===== src/rtl/traffic_lane_sensor_if.sv =====
// Bundle between the lane sensor and whatever drives the lights and arrivals.
//   arrA/arrB : car-arrival pulses, one car per clk edge sampled high
//   lA/lB     : light states per street (00 red, 01 yellow, 10 green, 11 illegal)
//   sA/sB     : traffic sensors, high while that street has queued cars
//   qA/qB     : queued car counts
//   ovfA/ovfB : sticky overflow flags (arrival dropped at full queue)
//   conflict  : sticky illegal-light-combination flag
interface traffic_lane_sensor_if #(
  parameter int unsigned QW = 3
);
  logic          arrA;
  logic          arrB;
  logic [1:0]    lA;
  logic [1:0]    lB;
  logic          sA;
  logic          sB;
  logic [QW-1:0] qA;
  logic [QW-1:0] qB;
  logic          ovfA;
  logic          ovfB;
  logic          conflict;

  // Stimulus / light-controller side
  modport master (
    output arrA, arrB, lA, lB,
    input  sA, sB, qA, qB, ovfA, ovfB, conflict
  );

  // Sensor side
  modport slave (
    input  arrA, arrB, lA, lB,
    output sA, sB, qA, qB, ovfA, ovfB, conflict
  );
endinterface


===== src/rtl/traffic_lane_sensor.sv =====
// Two-street approach model: queues arriving cars per street, lets one car
// depart after PASS_CYCLES consecutive green edges, drives the sensor
// inputs of the light controller and flags illegal light combinations.
//   clk   : rising-edge clock
//   reset : asynchronous active-low reset
//   bus   : traffic_lane_sensor_if slave modport (arrivals/lights in,
//           sensors/counts/flags out)
module traffic_lane_sensor #(
  parameter int unsigned QW          = 3,
  parameter int unsigned PASS_CYCLES = 2
) (
  input logic                  clk,
  input logic                  reset,
  traffic_lane_sensor_if.slave bus
);
  localparam int unsigned TW    = 4;
  localparam int unsigned LANES = 2;

  localparam logic [QW-1:0] Q_MAX  = {QW{1'b1}};
  localparam logic [QW-1:0] Q_ONE  = QW'(1);
  localparam logic [TW-1:0] T_ONE  = TW'(1);
  localparam logic [TW-1:0] T_LAST = TW'(PASS_CYCLES - 1);

  localparam logic [1:0] L_YEL = 2'b01;
  localparam logic [1:0] L_GRN = 2'b10;
  localparam logic [1:0] L_BAD = 2'b11;

  // Lane 0 is street A, lane 1 is street B
  logic [LANES-1:0]         arr;
  logic [LANES-1:0][1:0]    light;
  logic [LANES-1:0][QW-1:0] q_r;
  logic [LANES-1:0][QW-1:0] q_nx;
  logic [LANES-1:0][TW-1:0] t_r;
  logic [LANES-1:0][TW-1:0] t_nx;
  logic [LANES-1:0]         ovf_r;
  logic [LANES-1:0]         ovf_nx;
  logic [LANES-1:0]         dep;
  logic                     conflict_r;
  logic                     conflict_nx;

  assign arr   = {bus.arrB, bus.arrA};
  assign light = {bus.lB, bus.lA};

  // Per-lane pass timer, departure and saturating queue update
  always_comb begin
    q_nx   = q_r;
    t_nx   = '0;
    ovf_nx = ovf_r;
    dep    = '0;
    for (int unsigned i = 0; i < LANES; i++) begin
      // Any break in green (or an empty queue) abandons a partial pass
      if (light[i] == L_GRN && q_r[i] != '0) begin
        if (t_r[i] == T_LAST) begin
          dep[i] = 1'b1;
        end else begin
          t_nx[i] = t_r[i] + T_ONE;
        end
      end
      case ({arr[i], dep[i]})
        2'b10: begin
          if (q_r[i] == Q_MAX) begin
            ovf_nx[i] = 1'b1;
          end else begin
            q_nx[i] = q_r[i] + Q_ONE;
          end
        end
        2'b01:   q_nx[i] = q_r[i] - Q_ONE;
        default: q_nx[i] = q_r[i];
      endcase
    end
  end

  // Illegal: any 11, or both streets moving unless both are only yellow
  always_comb begin
    conflict_nx = conflict_r;
    if (bus.lA == L_BAD || bus.lB == L_BAD ||
        (bus.lA == L_GRN && bus.lB == L_GRN) ||
        (bus.lA == L_GRN && bus.lB == L_YEL) ||
        (bus.lA == L_YEL && bus.lB == L_GRN)) begin
      conflict_nx = 1'b1;
    end
  end

  // State registers
  always_ff @(posedge clk or negedge reset) begin
    if (!reset) begin
      q_r        <= '0;
      t_r        <= '0;
      ovf_r      <= '0;
      conflict_r <= 1'b0;
    end else begin
      q_r        <= q_nx;
      t_r        <= t_nx;
      ovf_r      <= ovf_nx;
      conflict_r <= conflict_nx;
    end
  end

  // Sensors decode the registered counts; flags come straight from flops
  assign bus.qA       = q_r[0];
  assign bus.qB       = q_r[1];
  assign bus.sA       = (q_r[0] != '0);
  assign bus.sB       = (q_r[1] != '0);
  assign bus.ovfA     = ovf_r[0];
  assign bus.ovfB     = ovf_r[1];
  assign bus.conflict = conflict_r;
endmodule


===== src/flat_wrapper.sv =====
// flat-port wrapper written by rule: the top's interface ports become plain ports
module traffic_lane_sensor_flat 
#(
  parameter int unsigned QW          = 3,
  parameter int unsigned PASS_CYCLES = 2
)
  (clk, reset, bus_arrA, bus_arrB, bus_lA, bus_lB, bus_sA, bus_sB, bus_qA, bus_qB, bus_ovfA, bus_ovfB, bus_conflict);
  traffic_lane_sensor_if #(.QW(QW)) bus_i ();
  input logic clk;
  input logic reset;
  input wire logic [$bits(bus_i.arrA)-1:0] bus_arrA;
  input wire logic [$bits(bus_i.arrB)-1:0] bus_arrB;
  input wire logic [$bits(bus_i.lA)-1:0] bus_lA;
  input wire logic [$bits(bus_i.lB)-1:0] bus_lB;
  output wire logic [$bits(bus_i.sA)-1:0] bus_sA;
  output wire logic [$bits(bus_i.sB)-1:0] bus_sB;
  output wire logic [$bits(bus_i.qA)-1:0] bus_qA;
  output wire logic [$bits(bus_i.qB)-1:0] bus_qB;
  output wire logic [$bits(bus_i.ovfA)-1:0] bus_ovfA;
  output wire logic [$bits(bus_i.ovfB)-1:0] bus_ovfB;
  output wire logic [$bits(bus_i.conflict)-1:0] bus_conflict;
  assign bus_i.arrA = bus_arrA;
  assign bus_i.arrB = bus_arrB;
  assign bus_i.lA = bus_lA;
  assign bus_i.lB = bus_lB;
  assign bus_sA = bus_i.sA;
  assign bus_sB = bus_i.sB;
  assign bus_qA = bus_i.qA;
  assign bus_qB = bus_i.qB;
  assign bus_ovfA = bus_i.ovfA;
  assign bus_ovfB = bus_i.ovfB;
  assign bus_conflict = bus_i.conflict;
  traffic_lane_sensor #(.QW(QW), .PASS_CYCLES(PASS_CYCLES)) u_core (.clk(clk), .reset(reset), .bus(bus_i));
endmodule

===== config.mk =====
export PLATFORM = asap7
export DESIGN_NAME = traffic_lane_sensor_flat
export DESIGN_NICKNAME = d
export VERILOG_FILES = /design/src/rtl/traffic_lane_sensor_if.sv /design/src/rtl/traffic_lane_sensor.sv /design/src/flat_wrapper.sv
export SDC_FILE = /design/constraint.sdc
export NUM_CORES = 1
export LEC_CHECK = 0
export BUFFER_PORTS_ARGS = -buffer_cell BUFx2_ASAP7_75t_R
export CAP_MARGIN = 20
export CORE_UTILIZATION = 55
export CORNER = TC
export DETAILED_ROUTE_END_ITERATION = 10
export HOLD_SLACK_MARGIN = 5.0
export PLACE_DENSITY = 0.89
export SETUP_SLACK_MARGIN = 40.0
export SYNTH_ARGS = -nofsm -noshare
export SYNTH_HDL_FRONTEND = slang
export SYNTH_SLANG_ARGS = --single-unit

===== constraint.sdc =====
# times in ps, capacitances in fF
create_clock -name clk -period 290 [get_ports clk]
set_clock_uncertainty 20 [all_clocks]
set_input_delay 87 -clock clk [delete_from_list [all_inputs] [get_ports clk]]
set_output_delay 87 -clock clk [all_outputs]
set_load 5 [all_outputs]

==> results.py, run 1 <==
metrics = {
    "status": {
        "outcome": "finished with violations",
        "violations": "negative setup slack",
    },
    "route": {
        "drc_errors": 0,
        "vias": 1212,
        "drt_first_pass_iters": 2,
        "postRouteAntennaNets": 0,
        "via_per_inst": 5.97,
        "wl_m2_um": 109,
        "m3_wirelength_um": 193,
        "drt_first_iter_violations": 20,
        "wl_m4_um": 29,
        "drt-wirelength-per-cell_um": 1.73,
        "wl_um": 351,
    },
    "logic_synthesis": {
        "yosys_warnings": 1,
        "mean_syn_cell_area_sq_um": 0.147,
        "netlist_instances": 99,
        "synth.cell_area_sq_um": 14.6,
        "post_synth_num_cell_types": 31,
        "ys_ff_latch": 17,
        "synth_sequential_area_ratio": 0.442,
    },
    "worst_setup_path": {
        "critPathCaptureType": "primary output",
        "critPathLaunchType": "register",
        "reg2reg_from": "u_core.bus.qA[2]",
        "timing_worst_setup_path_type": "register to primary output",
        "path_max_fanout": 2,
        "cp.required_ps": 183,
        "timing.critical_path.arrival_ps": 189,
        "startpoint": "u_core.bus.qB[0]",
    },
    "power_and_ir_drop": {
        "switching_share": 0.383,
        "powerDensity_mw_per_mm2": 10800,
        "p_sw_w": 0.0000886,
        "share_comb_of_total_power": 0.552,
        "ir_drop_mv": 6.99,
        "seq_power_share": 0.294,
        "internal_power_w": 0.000143,
        "pleak_nw": 20.4,
        "clock_share_of_power": 0.155,
    },
    "grt": {
        "grt_pass1_wl_um": 524,
        "first_global_vias": 1162,
        "track_usage": 0.0820,
        "grt_max_degree": 18,
        "globalRouteOverflowTotal": 0,
    },
    "floorplanning": {
        "dieWidth_um": 7.15,
        "die_area_sq_um": 51.1,
        "die_h_um": 7.15,
        "number_of_placement_rows": 18,
        "start_util": 0.590,
        "top_level_ports": 19,
        "floorplan.core_area_sq_um": 24.7,
    },
    "min_path": {
        "hold_path_class": "primary input to async pin",
    },
    "clock_network": {
        "cts_hold_buf": 0,
        "clk_sink_count": 17,
        "clock_tree.root_cell": "BUFx2_ASAP7_75t_R",
        "cts_buffers": 3,
        "worstSkewPairLatency_ps": 45,
        "cts-htree-levels": 1,
        "cts.clk_slew.worst_paths_ps": 30,
        "cts-root-to-sink-buffers": 2,
        "cts_tree": "built",
    },
    "layout": {
        "postLayoutCellArea_sq_um": 21.5,
        "multi_input_area_sq_um": 7.10,
        "antenna_cells_inserted": 0,
        "nets": 176,
        "stdcell_count": 203,
        "area.growth.synth_to_final_pct": 47.5,
        "layout.area.seq_sq_um": 6.44,
        "fillCellCount": 90,
        "layout.cells.most_common_list": "35 x BUFx3_ASAP7_75t_R, 17 x DFFASRHQNx1_ASAP7_75t_R, 17 x TIEHIx1_ASAP7_75t_R",
        "fraction_of_layout_cells_with_a_size_suffix_above_1": 0.521,
        "layout_commonest_cell": "BUFx3_ASAP7_75t_R",
    },
    "placed_design": {
        "buffer_ports.inserted": 18,
        "place_area_sq_um": 18.2,
        "post-place-cells": 175,
        "place.detailed.hpwl_um": 220,
        "globalplace.congestion": 0.497,
    },
    "timing": {
        "transition_time_of_the_tightest_slew_check_pin_ps": 75.8,
        "achievable-frequency_mhz": 3380,
        "worst_slew_margin_rel": 0.763,
        "setup_total_negative_slack_ps": -5.63,
        "setup_ws_ps": -5.63,
        "timing_hold_violations_final": 0,
        "post-route-min-period_ps": 296,
        "layout_worst_path_cycle_share": 1.02,
        "final_max_tran_viols": 0,
        "rsz0062_at_grt": "yes",
        "timing.final.setup_violations": 1,
    },
    "job": {
        "max-cap-violations": 0,
    },
}
cells by family (layout without fill, tap and decap cells):
logic type	count (synthesis)	count (layout)	share of synthesized area
XOR/XNOR	5	5	0.0551
adder cells (fa/ha/maj)	1	1	0.00901
other	1	17	0.00300
flip-flops	17	17	0.442
AND/OR/NAND/NOR	36	36	0.247
buffers and inverters	19	71	0.0731
AO/OA/AOI/OAI	20	20	0.170
timing repair:
item,4_1_cts,5_1_grt
pin swaps,10,2
setup buffers,17,7
hold endpoints to repair,0,0
endpoints found under the setup margin,16,19
resized for setup,35,5
state kept, by name, summed over array words and instances, names as in the netlist:
signal	flops
u_core.t_r	8
u_core.bus.conflict	1
u_core.bus.qA	3
u_core.ovf_r	2
u_core.bus.qB	3
critical path, stage by stage (launching register included):
cell	delay [ps]
DFFASRHQNx1_ASAP7_75t_R	68
AND2x2_ASAP7_75t_R	29
NAND2x1_ASAP7_75t_R	18
BUFx3_ASAP7_75t_R	29
per-stage QoR:
| stage | hold slack, ps | util | setup slack [ps] | total power (W) |
|---|---|---|---|---|
| 2_1_floorplan | 31.6 | - | 9.52 | 0.000135 |
| 3_3_place_gp | 33.6 | 0.738 | -6.46 | 0.000148 |
| 3_5_place_dp | 35.1 | 0.738 | -10.1 | 0.000150 |
| 4_1_cts | 23.4 | 0.840 | -3.72 | 0.000221 |
| 5_1_grt | 21.7 | 0.871 | -12.5 | 0.000238 |
| 6_report | 25.1 | 0.871 | -5.63 | 0.000231 |
power by group through the flow:
stage               Combinational (W)   Clock, W  Sequential (W)
global placement            0.0000747          0       0.0000734
global route                 0.000131  0.0000392       0.0000683
detailed placement          0.0000766          0       0.0000738
CTS                          0.000116  0.0000366       0.0000676
finish                       0.000128  0.0000357       0.0000679
floorplan                   0.0000616          0       0.0000732
final timing paths:
path                       slack (ps)                to  cells past startpoint
setup / recovery                   -6            bus_sB                      3
hold / removal                     25   u_core.ovf_r[1]                      1
setup reg to reg                    9  u_core.bus.qA[1]                      6
hold reg to reg                    50   u_core.ovf_r[0]                      2
max in group asynchronous         203     u_core.t_r[5]                      1
min in group clk                   50   u_core.ovf_r[0]                      2
synth_stat cells, drive strengths merged:
cell type	instances	share of area
AO221	2	0.020
OR3	4	0.024
XNOR2	2	0.022
INV	16	0.048
AOI221	1	0.014
OR4	2	0.014
AO32	1	0.0080
MAJ	1	0.0090
AO22	1	0.0090
AOI21	2	0.016
OAI21	4	0.032
AOI211	2	0.024
BUF	3	0.025
AND3	7	0.051
OR5	2	0.016
NOR2	3	0.018
NAND2	5	0.030
OA21	2	0.014
OA211	1	0.0080
NAND3	1	0.020
DFFASRHQN	17	0.44
OR2	3	0.018
TIEHI	1	0.0030
AND2	7	0.042
AND4	2	0.014
XOR2	3	0.033
AO21	4	0.025
area by class of cell:
type,count,area share
timing repair buffer,51,0.227
tap,36,0.0489
sequential,17,0.300
tie,17,0.0346
inverter,16,0.0448
multi-input combinational,62,0.331
clock buffer,4,0.0136
routing by layer:
layer | share of wire | global-route usage
M2 | 0.31 | 0.159
M5 | 0.051 | 0.0321
M7 | 0 | 0
M3 | 0.55 | 0.183
M6 | 0 | 0
M4 | 0.083 | 0.0240
No activity file was read; power rests on OpenSTA's default activity.
==> run 2: changes to the inputs <==
CORE_UTILIZATION = 30   (was 55)
PLACE_DENSITY = 0.6   (was 0.89)
==> run 2 against run 1 <==
The flow still finishes with violations (negative setup slack). First-iteration DRC count shrank 45%. Maximum frequency grew 0.91%. Clock power grew 36%. Utilization shrank 40 points. Cell count grew 6.4%. Critical path type unchanged.
==> results.py, run 2 (same netlist as run 1, synthesis figures left out) <==
metrics = {
    "route": {
        "drt_first_iter_violations": 11,
        "via_per_inst": 5.32,
        "postRouteAntennaNets": 0,
        "vias": 1150,
        "drt-wirelength-per-cell_um": 1.38,
        "drc_errors": 0,
        "wl_um": 298,
        "drt_first_pass_iters": 2,
    },
    "timing": {
        "rsz0062_at_grt": "yes",
        "worst_slew_margin_rel": 0.755,
        "transition_time_of_the_tightest_slew_check_pin_ps": 78.4,
        "achievable-frequency_mhz": 3410,
        "final_max_tran_viols": 0,
        "timing_hold_violations_final": 0,
        "post-route-min-period_ps": 293,
        "timing.final.setup_violations": 1,
        "layout_worst_path_cycle_share": 1.01,
        "setup_ws_ps": -2.97,
    },
    "grt": {
        "first_global_vias": 1095,
        "grt_max_degree": 18,
        "grt_pass1_wl_um": 487,
        "globalRouteOverflowTotal": 0,
        "track_usage": 0.0485,
    },
    "worst_setup_path": {
        "timing_worst_setup_path_type": "register to primary output",
        "critPathLaunchType": "register",
        "path_max_fanout": 3,
        "cp.required_ps": 183,
        "worstRegToRegCells": 6,
        "critPathCaptureType": "primary output",
        "timing.critical_path.arrival_ps": 186,
    },
    "clock_network": {
        "cts_buffers": 3,
        "cts_hold_buf": 0,
        "clk_sink_count": 17,
        "worstSkewPairLatency_ps": 46,
        "cts-htree-levels": 1,
        "cts-root-to-sink-buffers": 2,
        "cts.clk_slew.worst_paths_ps": 34,
        "clock_tree.root_cell": "BUFx2_ASAP7_75t_R",
        "cts_tree": "built",
    },
    "layout": {
        "postLayoutCellArea_sq_um": 21.8,
        "largest-register": "u_core.t_r",
        "layout.cells.most_common_list": "35 x BUFx3_ASAP7_75t_R, 17 x DFFASRHQNx1_ASAP7_75t_R, 17 x TIEHIx1_ASAP7_75t_R",
        "area.growth.synth_to_final_pct": 49.8,
        "antenna_cells_inserted": 0,
        "fraction_of_layout_cells_with_a_size_suffix_above_1": 0.506,
        "multi_input_area_sq_um": 7.07,
        "fillCellCount": 256,
        "largest_reg_flops": 8,
        "nets": 175,
        "layout.area.seq_sq_um": 6.44,
        "layout_commonest_cell": "BUFx3_ASAP7_75t_R",
        "final_core_util": 0.468,
    },
    "floorplanning": {
        "die_area_sq_um": 80.4,
        "floorplan.core_area_sq_um": 46.7,
        "die_h_um": 8.97,
        "top_level_ports": 19,
        "number_of_placement_rows": 25,
        "start_util": 0.312,
        "dieWidth_um": 8.97,
    },
    "job": {
        "max-cap-violations": 0,
    },
    "placed_design": {
        "globalplace.congestion": 0.517,
        "place_worst_setup_slack_ps": -9.43,
        "place.detailed.hpwl_um": 203,
        "place_area_sq_um": 18.6,
        "buffer_ports.inserted": 18,
    },
    "status": {
        "outcome": "finished with violations",
        "violations": "negative setup slack",
    },
    "power_and_ir_drop": {
        "pleak_nw": 20.3,
        "powerDensity_mw_per_mm2": 10600,
        "ir_drop_mv": 2.06,
    },
    "min_path": {
        "hold_path_class": "primary input to async pin",
    },
}
run 2: cell count changes in the layout (fill, tap and decap cells not counted), sizes merged:
cell	before	now
BUF	55	54
run 2: worst paths after layout:
check | start | end | slack, ps
worst max-delay path | u_core.bus.qB[1] | bus_sB | -3
worst min-delay path | reset | u_core.ovf_r[1] | 23
worst max register to register | u_core.bus.qA[1] | u_core.bus.qA[1] | 13
worst min register to register | u_core.ovf_r[1] | u_core.ovf_r[1] | 48
max in group asynchronous | reset | u_core.bus.conflict | 204
min in group clk | u_core.ovf_r[1] | u_core.ovf_r[1] | 48
run 2: worst max-delay path: stages (launching register included):
cell,delay [ps]
DFFASRHQNx1_ASAP7_75t_R,67
AND2x2_ASAP7_75t_R,30
NAND2x1_ASAP7_75t_R,15
BUFx3_ASAP7_75t_R,28
run 2: what timing repair did:
| action | CTS | global route |
|---|---|---|
| gates resized for setup | 33 | 2 |
| endpoints found under the setup margin | 16 | 18 |
| cloned | 0 | 0 |
| pin swaps | 10 | 3 |
| setup buffers | 18 | 5 |
run 2: through the flow:
step                hold slack, ps  power [W]  std cells  TNS (ps)
floorplan                     31.6   0.000135        115         0
global placement              34.0   0.000149        189     -7.03
detailed placement            34.8   0.000150        189     -9.43
CTS                           23.6   0.000228        211     -11.2
global route                  22.7   0.000238        216     -17.1
finish                        23.4   0.000231        216     -2.97
run 2: per-layer routing:
metal | track usage | wire (um) | vias to the layer above
M1 | - | - | 451
M2 | 0.101 | 114 | 634
M3 | 0.101 | 152 | 56
M4 | 0.0241 | 28 | 9
M5 | 0.00769 | 3 | 0
M6 | 0 | 0 | 0
M7 | 0 | 0 | -
run 2: where the power goes:
| group | internal, W | switching, W | total, W |
|---|---|---|---|
| sequential | 0.0000627 | 0.00000689 | 0.0000696 |
| combinational | 0.0000584 | 0.0000543 | 0.000113 |
| clock | 0.0000251 | 0.0000235 | 0.0000486 |
| total | 0.000146 | 0.0000847 | 0.000231 |
run 2: final cells by class:
class                           count  area share
Sequential cell                    17       0.295
Tie cell                           17      0.0341
Clock buffer                        4      0.0194
Inverter                           16      0.0428
Tap cell                           50      0.0668
Multi-Input combinational cell     62       0.324
Timing Repair Buffer               50       0.217
